File: src/rtl/corevx_tlb_if.sv
// Request/response and PTW-resolve signal bundle for corevx_tlb.
// The slave modport is the TLB's view; the master modport drives requests and plays the PTW.
interface corevx_tlb_if;
    logic        req_valid;
    logic [19:0] req_vpn;
    logic        req_ready;
    logic        rsp_valid;
    logic        rsp_hit;
    logic [21:0] rsp_physical_address;
    logic [7:0]  rsp_access_bits;
    logic        rsp_pagefault;
    logic        rsp_accessfault;
    logic        invalidate;
    logic        resolve_request;
    logic [31:0] resolve_virtual_address;
    logic        resolve_done;
    logic        resolve_pagefault;
    logic        resolve_accessfault;
    logic [7:0]  resolve_access_bits;
    logic [21:0] resolve_physical_address;

    modport slave (
        input  req_valid, req_vpn, invalidate,
        input  resolve_done, resolve_pagefault, resolve_accessfault,
        input  resolve_access_bits, resolve_physical_address,
        output req_ready, rsp_valid, rsp_hit, rsp_physical_address, rsp_access_bits,
        output rsp_pagefault, rsp_accessfault, resolve_request, resolve_virtual_address
    );

    modport master (
        output req_valid, req_vpn, invalidate,
        output resolve_done, resolve_pagefault, resolve_accessfault,
        output resolve_access_bits, resolve_physical_address,
        input  req_ready, rsp_valid, rsp_hit, rsp_physical_address, rsp_access_bits,
        input  rsp_pagefault, rsp_accessfault, resolve_request, resolve_virtual_address
    );
endinterface

File: src/rtl/corevx_tlb.sv
// Fully associative TLB in front of corevx_ptw: one translation in flight, round-robin fill,
// faults are returned but never cached.
module corevx_tlb #(
    parameter int unsigned ENTRIES_W = 3
) (
    input logic         clk,
    input logic         rst,
    corevx_tlb_if.slave bus
);

    localparam int unsigned Entries = 1 << ENTRIES_W;

    typedef enum logic [1:0] {StIdle, StLookup, StWalk, StResp} state_e;

    state_e               state_q;
    logic [19:0]          vpn_q;
    logic [Entries-1:0]   valid_q;
    logic [19:0]          tag_q  [Entries];
    logic [21:0]          ppn_q  [Entries];
    logic [7:0]           bits_q [Entries];
    logic [ENTRIES_W-1:0] victim_q;
    logic                 flush_q;

    logic        req_ready_q;
    logic        rsp_valid_q;
    logic        rsp_hit_q;
    logic [21:0] rsp_pa_q;
    logic [7:0]  rsp_bits_q;
    logic        rsp_pf_q;
    logic        rsp_af_q;
    logic        resolve_req_q;
    logic [31:0] resolve_va_q;

    logic                 hit;
    logic [ENTRIES_W-1:0] hit_idx;
    logic                 fill_ok;

    // Fills only happen after a miss, so at most one entry can match.
    always_comb begin
        hit     = 1'b0;
        hit_idx = '0;
        for (int i = 0; i < Entries; i++) begin
            if (valid_q[i] && (tag_q[i] == vpn_q)) begin
                hit     = 1'b1;
                hit_idx = ENTRIES_W'(i);
            end
        end
    end

    assign fill_ok = !bus.resolve_pagefault && !bus.resolve_accessfault &&
                     !flush_q && !bus.invalidate;

    always_ff @(posedge clk or posedge rst) begin
        if (rst) begin
            state_q       <= StIdle;
            vpn_q         <= '0;
            valid_q       <= '0;
            victim_q      <= '0;
            flush_q       <= 1'b0;
            req_ready_q   <= 1'b1;
            rsp_valid_q   <= 1'b0;
            rsp_hit_q     <= 1'b0;
            rsp_pa_q      <= '0;
            rsp_bits_q    <= '0;
            rsp_pf_q      <= 1'b0;
            rsp_af_q      <= 1'b0;
            resolve_req_q <= 1'b0;
            resolve_va_q  <= '0;
            for (int i = 0; i < Entries; i++) begin
                tag_q[i]  <= '0;
                ppn_q[i]  <= '0;
                bits_q[i] <= '0;
            end
        end else begin
            case (state_q)
                StIdle: begin
                    if (bus.req_valid) begin
                        vpn_q       <= bus.req_vpn;
                        req_ready_q <= 1'b0;
                        state_q     <= StLookup;
                    end
                end
                StLookup: begin
                    // A flush landing on the lookup cycle forces a walk.
                    if (hit && !bus.invalidate) begin
                        rsp_hit_q   <= 1'b1;
                        rsp_pa_q    <= ppn_q[hit_idx];
                        rsp_bits_q  <= bits_q[hit_idx];
                        rsp_pf_q    <= 1'b0;
                        rsp_af_q    <= 1'b0;
                        rsp_valid_q <= 1'b1;
                        state_q     <= StResp;
                    end else begin
                        resolve_req_q <= 1'b1;
                        resolve_va_q  <= {vpn_q, 12'h000};
                        state_q       <= StWalk;
                    end
                end
                StWalk: begin
                    if (bus.invalidate) begin
                        flush_q <= 1'b1;
                    end
                    if (bus.resolve_done) begin
                        resolve_req_q <= 1'b0;
                        rsp_hit_q     <= 1'b0;
                        rsp_pa_q      <= bus.resolve_physical_address;
                        rsp_bits_q    <= bus.resolve_access_bits;
                        rsp_pf_q      <= bus.resolve_pagefault;
                        rsp_af_q      <= bus.resolve_accessfault;
                        rsp_valid_q   <= 1'b1;
                        state_q       <= StResp;
                        if (fill_ok) begin
                            valid_q[victim_q] <= 1'b1;
                            tag_q[victim_q]   <= vpn_q;
                            ppn_q[victim_q]   <= bus.resolve_physical_address;
                            bits_q[victim_q]  <= bus.resolve_access_bits;
                            victim_q          <= victim_q + 1'b1;
                        end
                    end
                end
                StResp: begin
                    rsp_valid_q <= 1'b0;
                    flush_q     <= 1'b0;
                    req_ready_q <= 1'b1;
                    state_q     <= StIdle;
                end
                default: state_q <= StIdle;
            endcase
            if (bus.invalidate) begin
                valid_q <= '0;
            end
        end
    end

    assign bus.req_ready               = req_ready_q;
    assign bus.rsp_valid               = rsp_valid_q;
    assign bus.rsp_hit                 = rsp_hit_q;
    assign bus.rsp_physical_address    = rsp_pa_q;
    assign bus.rsp_access_bits         = rsp_bits_q;
    assign bus.rsp_pagefault           = rsp_pf_q;
    assign bus.rsp_accessfault         = rsp_af_q;
    assign bus.resolve_request         = resolve_req_q;
    assign bus.resolve_virtual_address = resolve_va_q;

endmodule

File: src/flat_wrapper.sv
// flat-port wrapper written by rule: the top's interface ports become plain ports
module corevx_tlb_flat 
#(
    parameter int unsigned ENTRIES_W = 3
)
  (clk, rst, bus_req_valid, bus_req_vpn, bus_invalidate, bus_resolve_done, bus_resolve_pagefault, bus_resolve_accessfault, bus_resolve_access_bits, bus_resolve_physical_address, bus_req_ready, bus_rsp_valid, bus_rsp_hit, bus_rsp_physical_address, bus_rsp_access_bits, bus_rsp_pagefault, bus_rsp_accessfault, bus_resolve_request, bus_resolve_virtual_address);
  corevx_tlb_if bus_i ();
  input logic clk;
  input logic rst;
  input wire logic [$bits(bus_i.req_valid)-1:0] bus_req_valid;
  input wire logic [$bits(bus_i.req_vpn)-1:0] bus_req_vpn;
  input wire logic [$bits(bus_i.invalidate)-1:0] bus_invalidate;
  input wire logic [$bits(bus_i.resolve_done)-1:0] bus_resolve_done;
  input wire logic [$bits(bus_i.resolve_pagefault)-1:0] bus_resolve_pagefault;
  input wire logic [$bits(bus_i.resolve_accessfault)-1:0] bus_resolve_accessfault;
  input wire logic [$bits(bus_i.resolve_access_bits)-1:0] bus_resolve_access_bits;
  input wire logic [$bits(bus_i.resolve_physical_address)-1:0] bus_resolve_physical_address;
  output wire logic [$bits(bus_i.req_ready)-1:0] bus_req_ready;
  output wire logic [$bits(bus_i.rsp_valid)-1:0] bus_rsp_valid;
  output wire logic [$bits(bus_i.rsp_hit)-1:0] bus_rsp_hit;
  output wire logic [$bits(bus_i.rsp_physical_address)-1:0] bus_rsp_physical_address;
  output wire logic [$bits(bus_i.rsp_access_bits)-1:0] bus_rsp_access_bits;
  output wire logic [$bits(bus_i.rsp_pagefault)-1:0] bus_rsp_pagefault;
  output wire logic [$bits(bus_i.rsp_accessfault)-1:0] bus_rsp_accessfault;
  output wire logic [$bits(bus_i.resolve_request)-1:0] bus_resolve_request;
  output wire logic [$bits(bus_i.resolve_virtual_address)-1:0] bus_resolve_virtual_address;
  assign bus_i.req_valid = bus_req_valid;
  assign bus_i.req_vpn = bus_req_vpn;
  assign bus_i.invalidate = bus_invalidate;
  assign bus_i.resolve_done = bus_resolve_done;
  assign bus_i.resolve_pagefault = bus_resolve_pagefault;
  assign bus_i.resolve_accessfault = bus_resolve_accessfault;
  assign bus_i.resolve_access_bits = bus_resolve_access_bits;
  assign bus_i.resolve_physical_address = bus_resolve_physical_address;
  assign bus_req_ready = bus_i.req_ready;
  assign bus_rsp_valid = bus_i.rsp_valid;
  assign bus_rsp_hit = bus_i.rsp_hit;
  assign bus_rsp_physical_address = bus_i.rsp_physical_address;
  assign bus_rsp_access_bits = bus_i.rsp_access_bits;
  assign bus_rsp_pagefault = bus_i.rsp_pagefault;
  assign bus_rsp_accessfault = bus_i.rsp_accessfault;
  assign bus_resolve_request = bus_i.resolve_request;
  assign bus_resolve_virtual_address = bus_i.resolve_virtual_address;
  corevx_tlb #(.ENTRIES_W(ENTRIES_W)) u_core (.clk(clk), .rst(rst), .bus(bus_i));
endmodule
File: config.mk
export PLATFORM = asap7
export DESIGN_NAME = corevx_tlb_flat
export DESIGN_NICKNAME = d
export VERILOG_FILES = /design/src/rtl/corevx_tlb_if.sv /design/src/rtl/corevx_tlb.sv /design/src/flat_wrapper.sv
export SDC_FILE = /design/constraint.sdc
export NUM_CORES = 1
export LEC_CHECK = 0
export ABC_AREA = 1
export BUFFER_PORTS_ARGS = -buffer_cell BUFx2_ASAP7_75t_R
export CORE_MARGIN = 3
export CORE_UTILIZATION = 30
export CORNER = TC
export DETAILED_ROUTE_END_ITERATION = 16
export PLACE_DENSITY = 0.45
export SLEW_MARGIN = 20
export SYNTH_ARGS = -nofsm -noshare
export SYNTH_HDL_FRONTEND = slang
export SYNTH_SLANG_ARGS = --single-unit
File: constraint.sdc
# times in ps, capacitances in fF
create_clock -name clk -period 4020 [get_ports clk]
set_input_delay 603 -clock clk [delete_from_list [all_inputs] [get_ports clk]]
set_output_delay 603 -clock clk [all_outputs]
set_load 1 [all_outputs]
==> results.py, run 1 <==
metrics = {
    "status": {
        "status": "completed",
    },
    "worst_setup_path": {
        "r2r-start": "u_core.vpn_q[6]",
        "max_stage_delay_ps": 122,
        "crit_path_frequent_cell": "BUFx3",
        "required_ps": 4114,
        "r2r_setup_slack_ps": 3224,
        "r2r_cells": 16,
        "path_class": "input pin to flop",
        "critPathSlowestCell": "AND3x1",
        "crit_cells": 8,
        "critPathArrivalTime_ps": 1081,
        "critPathTopFamily": "buffers and inverters",
        "endpoint_kind": "flop",
        "r2r-end": "u_core.bus.rsp_physical_address[12]",
        "start_kind": "input pin",
        "crit_buf_inv": 4,
        "cp_max_fo": 46,
        "crit_chain": "BUFx2 > INVx1 > AND5x1 > BUFx3 > AND3x1 > BUFx3 > NOR2x1 > AO21x1",
    },
    "hold_path": {
        "whs_endpoint": "u_core.bus.req_ready",
        "hp-start": "u_core.bus.req_ready",
        "whs_path_depth": 1,
        "min_path_type": "flop to flop",
    },
    "route": {
        "dr.pass1.iters": 4,
        "wl_m3_um": 4740,
        "wire_per_inst_um": 2.819,
        "route.m4.wl_um": 564,
        "wl_m2_um": 4636,
        "vias": 25460,
        "wirelength_um": 10200,
        "ant_nets": 0,
        "first_iter_violations": 495,
        "vias_per_cell": 7.037,
        "drc": 0,
    },
    "final_layout": {
        "diodes": 0,
        "drive_gt1_frac": 0.09893,
        "seq_area_um2": 185.7,
        "final_cells": 3618,
        "final_nets": 3319,
        "syn_to_final_growth_pct": 10.43,
        "fill_cells": 6378,
        "fin_util": 0.3356,
        "multiInputGateArea_um2": 181.8,
    },
    "yosys": {
        "synth_top_area_cell": "DFFASRHQNx1",
        "syn_inst": 2810,
        "ys_seq_area_frac": 0.4697,
        "synth.distinct_cells": 34,
        "ys_warn_count": 1,
        "synth_area_leaders": "DFFASRHQNx1 47%, NOR2x1 16%, AO21x1 9.9%, OAI21x1 7.3%, BUFx2 4.0%",
        "synth_top_cells_by_count": "711 x NOR2x1, 490 x DFFASRHQNx1, 447 x AO21x1",
        "ys.flop_type": "DFFASRHQNx1",
        "syn_area_per_cell_um2": 0.1407,
        "yosys.cell_count.top_type": "NOR2x1",
        "synth_top_area_frac": 0.4697,
        "async_flop_share": 1.000,
        "syn_area_um2": 395.5,
        "ys_ff_latch": 490,
    },
    "place": {
        "hpwl_um": 6345,
        "place_inst": 3555,
        "portBuffers": 112,
        "place_congestion": 0.5622,
    },
    "flow_run": {
        "cap_violations": 0,
    },
    "grt": {
        "grt_pass1_wl_um": 14690,
        "grt_overflow": 0,
        "grt_max_degree": 109,
        "track_usage": 0.06624,
        "grt_pass1_vias": 22190,
    },
    "timing": {
        "rsz0062_at_grt": "false",
        "fin_crit_sh": 0.2455,
        "slew_headroom": 0.2288,
        "whs_ps": 56.36,
        "worst_slew_pin_slew_ps": 246.8,
        "hold_viol": 0,
        "maxSlewViolCount": 0,
        "finalSetupTns_ps": 0,
        "clock.fmax_mhz": 1013,
        "finalClockSkew_ps": 12.25,
        "setup_viol": 0,
        "min_period_ps": 987.1,
    },
    "cts": {
        "tritoncts": "done",
        "path_clk_slew_ps": 16,
        "htreeDepth": 1,
        "numCtsBuffers": 30,
        "cts_num_sinks": 490,
        "clock_latency_ps": 108,
        "post_cts.repair.setup_buffers": 0,
        "cts_max_path_buffers": 3,
        "holdBufCountCts": 0,
        "cts_root_buf": "BUFx8",
        "postCtsResizedCells": 0,
    },
    "power": {
        "power_density_nw_per_um2": 1163,
        "p_leak_nw": 326.1,
        "vdd_drop_max_v": 0.0004449,
    },
    "floorplan": {
        "core_area_um2": 1301,
        "initial_core_util": 0.3040,
        "die_h_um": 42.31,
        "die_x_um": 42.31,
        "die_area_um2": 1790,
        "num_rows": 133,
        "pin_count": 125,
    },
}
==> worst reg2reg max path: cells and delay by family, from the launching register on <==
family | cells | stage delay (ps)
AOI/OAI and AO/OA | 4 | 147
buffers and inverters | 3 | 333
DFF | 1 | 124
and+or+nand+nor | 9 | 179
==> metal layers <==
layer,vias to the layer above,part of all wire,global-route usage
M7,-,0,0
M6,0,0,0
M5,0,0.025,0.01073
M4,142,0.055,0.01283
M3,874,0.46,0.1285
M2,15050,0.45,0.1702
M1,9391,-,-
==> state kept, by name (all words and copies together), names as in the netlist <==
register	cells
u_core.bus.rsp_hit	1
u_core.bus.rsp_physical_address	22
u_core.bus.rsp_accessfault	1
u_core.victim_q	3
u_core.bus.rsp_access_bits	8
u_core.flush_q	1
u_core.state_q	2
u_core.bus.rsp_valid	1
u_core.vpn_q	20
u_core.tag_q	160
u_core.bits_q	64
u_core.ppn_q	176
u_core.bus.resolve_virtual_address	20
u_core.bus.req_ready	1
u_core.bus.resolve_request	1
u_core.bus.rsp_pagefault	1
u_core.valid_q	8
==> power by group <==
part / total (mW) / switching, mW / leakage (nW) / internal [mW]
logic: 0.187 / 0.106 / 212 / 0.0805
registers: 0.207 / 0.0313 / 95.9 / 0.175
clock network: 0.114 / 0.0548 / 18.4 / 0.0594
total: 0.508 / 0.192 / 326 / 0.315
==> stage by stage <==
step,setup WS [ps],total power [mW],area [um^2]
floorplan,1560,0.3667,417.4
global placement,2934,0.3989,421.6
detailed placement,2929,0.3990,421.6
CTS,3042,0.5134,433.8
global route,3013,0.5289,436.7
finish,3033,0.5080,436.7
==> cell type report <==
| class | count | share of cell area |
|---|---|---|
| Clock buffer | 43 | 0.02567 |
| Clock inverter | 12 | 0.002203 |
| Inverter | 212 | 0.02187 |
| Multi-Input combinational cell | 1862 | 0.4162 |
| Sequential cell | 490 | 0.4253 |
| Tap cell | 333 | 0.02223 |
| Tie cell | 502 | 0.05028 |
| Timing Repair Buffer | 164 | 0.03619 |
==> worst max path at each step <==
| stage | start | end | slack [ps] |
|---|---|---|---|
| CTS | bus_invalidate | u_core.bits_q[51] | 3042 |
| detailed placement | bus_invalidate | u_core.bits_q[49] | 2929 |
| finish | bus_invalidate | u_core.bits_q[49] | 3033 |
| global placement | bus_invalidate | u_core.bits_q[49] | 2934 |
| floorplan | rst | u_core.bus.req_ready | 1560 |
| global route | bus_invalidate | u_core.bits_q[51] | 3013 |
==> layout by cell type (no fill, tap or decap), types with 2 or more instances in the layout <==
cell and count:
TIEHIx1 490, BUFx6f 6, NAND3x1 8, AOI22x1 38, OR4x1 2, AO22x1 3
BUFx10 8, OAI22x1 17, DFFASRHQNx1 490, AND2x2 14, BUFx3 34, BUFx24 4
OR2x2 3, XOR2x2 30, AOI21x1 36, AND4x1 11, NAND2x1 157, BUFx8 6
BUFx16f 31, AND3x1 67, INVx1 199, AOI211x1 2, BUFx2 117, OAI21x1 247
TIELOx1 12, INVx4 6, NOR3x1 14, OR3x1 2, OA21x2 8, INVx2 9
XNOR2x2 36, NAND2x2 2, INVx3 9, AO32x1 5, NOR2x1 711, AO21x1 447
==> kinds of logic (layout without fill, tap and decap cells) <==
| logic type | after synthesis | in the layout | synth area share |
|---|---|---|---|
| XOR/XNOR | 66 | 66 | 0.02676 |
| AO/OA/AOI/OAI | 804 | 804 | 0.2085 |
| flip-flops | 490 | 490 | 0.4697 |
| buffers and inverters | 456 | 431 | 0.07049 |
| AND/OR/NAND/NOR | 992 | 992 | 0.2243 |
| other | 2 | 502 | 0.0002212 |
(Power assumes the default switching activity.)
==> run 2, diff against run 1 <==
==> constraint.sdc (replaced) <==
# times in ps, capacitances in fF
create_clock -name clk -period 920 [get_ports clk]
set_input_delay 138 -clock clk [delete_from_list [all_inputs] [get_ports clk]]
set_output_delay 138 -clock clk [all_outputs]
set_load 1 [all_outputs]
==> run 2 against run 1 <==
Total power rose to 4.4 times the previous value. Count of clock-buffer cells in the layout down 1. Largest cell class unchanged. Register-to-register slack worse by 3000 ps. Non-clock buffer count up 4. Largest power group unchanged.
==> results.py, run 2 (synthesis gave the netlist of run 1 again) <==
metrics = {
    "status": {
        "status": "completed",
    },
    "timing": {
        "setup_slack_ps": 219.1,
        "slew_headroom": 0.2505,
        "clock.fmax_mhz": 1427,
        "hold_viol": 0,
        "finalClockSkew_ps": 13.72,
        "min_period_ps": 700.9,
        "rsz0062_at_grt": "false",
        "maxSlewViolCount": 0,
        "whs_ps": 38.73,
        "worst_slew_pin_slew_ps": 239.9,
        "finalSetupTns_ps": 0,
        "fin_crit_sh": 0.7619,
        "setup_viol": 0,
    },
    "cts": {
        "post_cts.repair.setup_buffers": 0,
        "tritoncts": "done",
        "cts_max_path_buffers": 3,
        "path_clk_slew_ps": 17,
        "cts_num_sinks": 490,
        "htreeDepth": 1,
        "numCtsBuffers": 30,
        "clock_latency_ps": 109,
        "cts_root_buf": "BUFx8",
        "postCtsResizedCells": 0,
        "holdBufCountCts": 0,
    },
    "floorplan": {
        "pin_count": 125,
        "core_area_um2": 1301,
        "die_x_um": 42.31,
        "die_h_um": 42.31,
        "initial_core_util": 0.3040,
        "die_area_um2": 1790,
        "num_rows": 133,
    },
    "grt": {
        "grt_pass1_vias": 22480,
        "grt_overflow": 0,
        "grt_pass1_wl_um": 15430,
        "track_usage": 0.06988,
        "grt_max_degree": 151,
    },
    "worst_setup_path": {
        "endpoint_kind": "flop",
        "r2r_cells": 15,
        "required_ps": 1019,
        "critPathArrivalTime_ps": 800,
        "path_class": "flop to flop",
        "r2r-end": "u_core.bus.rsp_physical_address[4]",
        "r2r_setup_slack_ps": 219,
        "r2r-start": "u_core.vpn_q[6]",
        "crit_start": "u_core.vpn_q[6]",
        "cp_max_fo": 35,
        "start_kind": "flop",
    },
    "final_layout": {
        "syn_to_final_growth_pct": 10.90,
        "fill_cells": 6290,
        "final_cells": 3622,
        "reg_top3": "u_core.ppn_q (176), u_core.tag_q (160), u_core.bits_q (64)",
        "fin_util": 0.3371,
        "layout_common_cells": "711 x NOR2x1, 490 x DFFASRHQNx1, 490 x TIEHIx1, 447 x AO21x1, 247 x OAI21x1",
        "diodes": 0,
        "final_cell_area_um2": 438.6,
        "final_nets": 3323,
        "largest_reg_flops": 176,
        "drive_gt1_frac": 0.1000,
        "regMostFlops": "u_core.ppn_q",
        "layout_commonest_cell": "NOR2x1",
    },
    "place": {
        "place_inst": 3559,
        "hpwl_um": 6762,
        "post-place-ws_ps": 230.7,
        "place_congestion": 0.5690,
        "portBuffers": 112,
        "post_dp_cell_area_um2": 422.5,
    },
    "route": {
        "first_iter_violations": 587,
        "dr.pass1.iters": 4,
        "vias": 25980,
        "wire_per_inst_um": 2.965,
        "wirelength_um": 10740,
        "vias_per_cell": 7.171,
        "ant_nets": 0,
        "drc": 0,
    },
    "flow_run": {
        "cap_violations": 0,
    },
    "power": {
        "vdd_drop_max_v": 0.001739,
        "power_density_nw_per_um2": 5087,
        "p_leak_nw": 331.2,
        "power.total_mw": 2.231,
    },
    "hold_path": {
        "min_path_type": "input pin to async pin",
    },
}
## run 2: worst max path at each step
stage | to | slack, ps | cells past startpoint
6_report | u_core.bus.rsp_physical_address[4] | 219 | 15
5_1_grt | u_core.bus.rsp_physical_address[3] | 190 | 16
4_1_cts | u_core.bus.rsp_access_bits[6] | 220 | 15
3_5_place_dp | u_core.bus.rsp_physical_address[4] | 231 | 16
3_3_place_gp | u_core.bus.rsp_physical_address[4] | 233 | 16
2_1_floorplan | u_core.bus.req_ready | 158 | 1
## run 2: area by class of cell
class                   count  area, um^2  area share
flip-flops and latches    490       185.7      0.4235
multi-input cells        1862       181.8      0.4145
tie cells                 502       21.96     0.05006
repair buffers            168       17.15     0.03909
clock buffers              42       11.24     0.02563
well taps                 333       9.710     0.02214
inverters                 212       9.652     0.02201
clock inverters            13       1.371    0.003125
## run 2: where the power goes
| group | total, mW | switching (mW) | internal, mW |
|---|---|---|---|
| combinational | 0.816 | 0.464 | 0.353 |
| sequential | 0.908 | 0.141 | 0.767 |
| clock | 0.507 | 0.244 | 0.263 |
## run 2: metal layers
metal,routed length (um),global-route usage,up-vias
M1,-,-,9399
M2,4977,0.1833,15490
M3,4884,0.1326,955
M4,596,0.01298,132
M5,281,0.01169,0
M6,0,0,0
M7,0,0,-
## run 2: worst max-delay path, cell delays in order, from the launching register on
cell	delay (ps)
DFFASRHQNx1	112
INVx1	102
AO22x1	45
NOR2x1	13
NAND2x1	22
NOR3x1	29
NOR2x1	16
INVx1	13
NOR2x1	28
BUFx3	81
BUFx3	96
OAI21x1	28
OAI21x1	18
NOR2x1	16
OAI21x1	15
NAND2x1	10
==> run 3, diff against run 2 <==
--- a/config.mk
+++ b/config.mk
@@ -11,7 +11,7 @@
 export CORE_UTILIZATION = 30
 export CORNER = TC
 export DETAILED_ROUTE_END_ITERATION = 16
-export PLACE_DENSITY = 0.45
+export PLACE_DENSITY = 0.47
 export SLEW_MARGIN = 20
 export SYNTH_ARGS = -nofsm -noshare
 export SYNTH_HDL_FRONTEND = slang
==> constraint.sdc (replaced) <==
# times in ps, capacitances in fF
create_clock -name clk -period 610 [get_ports clk]
set_input_delay 91.5 -clock clk [delete_from_list [all_inputs] [get_ports clk]]
set_output_delay 91.5 -clock clk [all_outputs]
set_load 1 [all_outputs]
==> run 3 against run 2 <==
Design area grew 0.59%. Clock skew decreased by 2.2 ps. Critical endpoint is now u_core.bus.rsp_physical_address[10]. Total power is 54% higher. Die area did not move. Combinational power grew 61%.
==> results.py, run 3 (synthesis gave the netlist of run 1 again) <==
metrics = {
    "floorplan": {
        "pin_count": 125,
        "die_h_um": 42.31,
        "num_rows": 133,
        "initial_core_util": 0.3040,
        "die_x_um": 42.31,
        "core_area_um2": 1301,
        "die_area_um2": 1790,
    },
    "worst_setup_path": {
        "path_class": "flop to flop",
        "r2r-start": "u_core.vpn_q[9]",
        "required_ps": 694,
        "r2r-end": "u_core.bus.rsp_physical_address[10]",
        "r2r_setup_slack_ps": 64,
        "critPathArrivalTime_ps": 630,
        "start_kind": "flop",
        "r2r_cells": 16,
        "endpoint_kind": "flop",
        "cp_max_fo": 48,
    },
    "status": {
        "status": "completed",
    },
    "route": {
        "ant_nets": 0,
        "route.m4.wl_um": 685,
        "vias_per_cell": 7.171,
        "wl_m2_um": 4764,
        "wire_per_inst_um": 2.943,
        "drc": 0,
        "wirelength_um": 10820,
        "wl_m3_um": 5123,
        "vias": 26350,
        "first_iter_violations": 435,
        "dr.pass1.iters": 4,
    },
    "timing": {
        "fin_crit_sh": 0.8954,
        "hold_viol": 0,
        "min_period_ps": 546.2,
        "setup_viol": 0,
        "slew_headroom": 0.1831,
        "rsz0062_at_grt": "false",
        "maxSlewViolCount": 0,
        "clock.fmax_mhz": 1831,
        "finalSetupTns_ps": 0,
        "worst_slew_pin_slew_ps": 261.4,
        "finalClockSkew_ps": 11.49,
    },
    "final_layout": {
        "diodes": 0,
        "layout_common_cells": "711 x NOR2x1, 490 x DFFASRHQNx1, 490 x TIEHIx1, 447 x AO21x1, 247 x OAI21x1",
        "drive_gt1_frac": 0.1143,
        "regMostFlops": "u_core.ppn_q",
        "layout_commonest_cell": "NOR2x1",
        "reg_top3": "u_core.ppn_q (176), u_core.tag_q (160), u_core.bits_q (64)",
        "largest_reg_flops": 176,
        "fill_cells": 6225,
        "syn_to_final_growth_pct": 11.56,
        "final_nets": 3376,
        "fin_util": 0.3391,
    },
    "cts": {
        "tritoncts": "done",
        "numCtsBuffers": 31,
        "htreeDepth": 1,
        "cts_num_sinks": 490,
        "cts_max_path_buffers": 3,
        "cts_root_buf": "BUFx8",
        "post_cts.repair.setup_buffers": 0,
        "clock_latency_ps": 107,
        "path_clk_slew_ps": 17,
    },
    "grt": {
        "track_usage": 0.07035,
        "grt_pass1_wl_um": 15510,
        "grt_overflow": 0,
        "grt_pass1_vias": 22960,
        "grt_max_degree": 101,
    },
    "hold_path": {
        "hp-start": "bus_invalidate",
        "whs_path_depth": 2,
        "whs_endpoint": "u_core.valid_q[3]",
        "min_path_type": "input pin to flop",
    },
    "power": {
        "p_leak_nw": 331.4,
        "power_density_nw_per_um2": 7779,
        "vdd_drop_max_v": 0.002622,
        "power.total_mw": 3.432,
    },
    "place": {
        "hpwl_um": 6924,
        "place_congestion": 0.5692,
        "portBuffers": 112,
    },
    "flow_run": {
        "cap_violations": 0,
    },
}
## run 3: changes by cell type in the layout (fill, tap and decap cells not counted), sizes merged
cell and delta:
INV -3, BUF +56
## run 3: worst max-delay path by stage
stage                                 from                                   to  slack, ps  depth (start not counted)
after floorplan                        rst                 u_core.bus.req_ready         48                          1
after global placement    u_core.vpn_q[11]  u_core.bus.rsp_physical_address[10]         82                         17
after detailed placement  u_core.vpn_q[13]  u_core.bus.rsp_physical_address[16]         80                         14
after CTS                 u_core.vpn_q[13]  u_core.bus.rsp_physical_address[18]         74                         14
after global routing      u_core.vpn_q[11]  u_core.bus.rsp_physical_address[10]         40                         17
final                      u_core.vpn_q[9]  u_core.bus.rsp_physical_address[10]         64                         16
## run 3: layout make-up
cell class | instances | area [um^2] | share of cell area
inverters | 212 | 9.681 | 0.02194
clock inverters | 10 | 1.094 | 0.002478
clock buffers | 46 | 11.82 | 0.02680
tie cells | 502 | 21.96 | 0.04977
repair buffers | 220 | 19.41 | 0.04398
well taps | 333 | 9.710 | 0.02201
flip-flops and latches | 490 | 185.7 | 0.4210
multi-input cells | 1862 | 181.8 | 0.4120
## run 3: what timing repair did
| item | CTS | global route |
|---|---|---|
| gates resized for setup | 0 | 0 |
| hold endpoints to repair | 45 | 0 |
| hold buffers | 17 | 0 |
## run 3: worst max-delay path, cell delays in order, from the launching register on
cell         delay, ps
DFFASRHQNx1         88
INVx1               48
BUFx3               42
NOR2x1              17
NOR3x1              17
NAND3x1             31
INVx1               15
NAND2x1             19
NOR2x1              14
NOR2x1              13
OAI21x1             20
BUFx6f              33
NOR2x1              36
NOR2x1              22
OAI21x1             16
OAI21x1             15
NAND2x1             13
## run 3: per-layer routing
| layer | GRT usage | share of wire |
|---|---|---|
| M2 | 0.1759 | 0.44 |
| M3 | 0.1401 | 0.47 |
| M4 | 0.01500 | 0.063 |
| M5 | 0.01051 | 0.022 |
| M6 | 0 | 0 |
| M7 | 0 | 0 |
## run 3: metrics by stage
step           setup slack, ps  cell area, um^2  hold WS (ps)  std cells
6_report                 63.83            441.2         10.03       3675
2_1_floorplan            47.78            417.4         54.30       3310
4_1_cts                  74.26            440.8        0.6454       3674
3_3_place_gp             82.02            426.6         57.15       3601
3_5_place_dp             80.45            426.6         56.74       3601
5_1_grt                  39.79            441.2        0.1797       3675
## run 3: report_power, final
group	switching, mW	internal [mW]
Sequential	0.185	1.16
Clock	0.366	0.412
Combinational	0.748	0.564
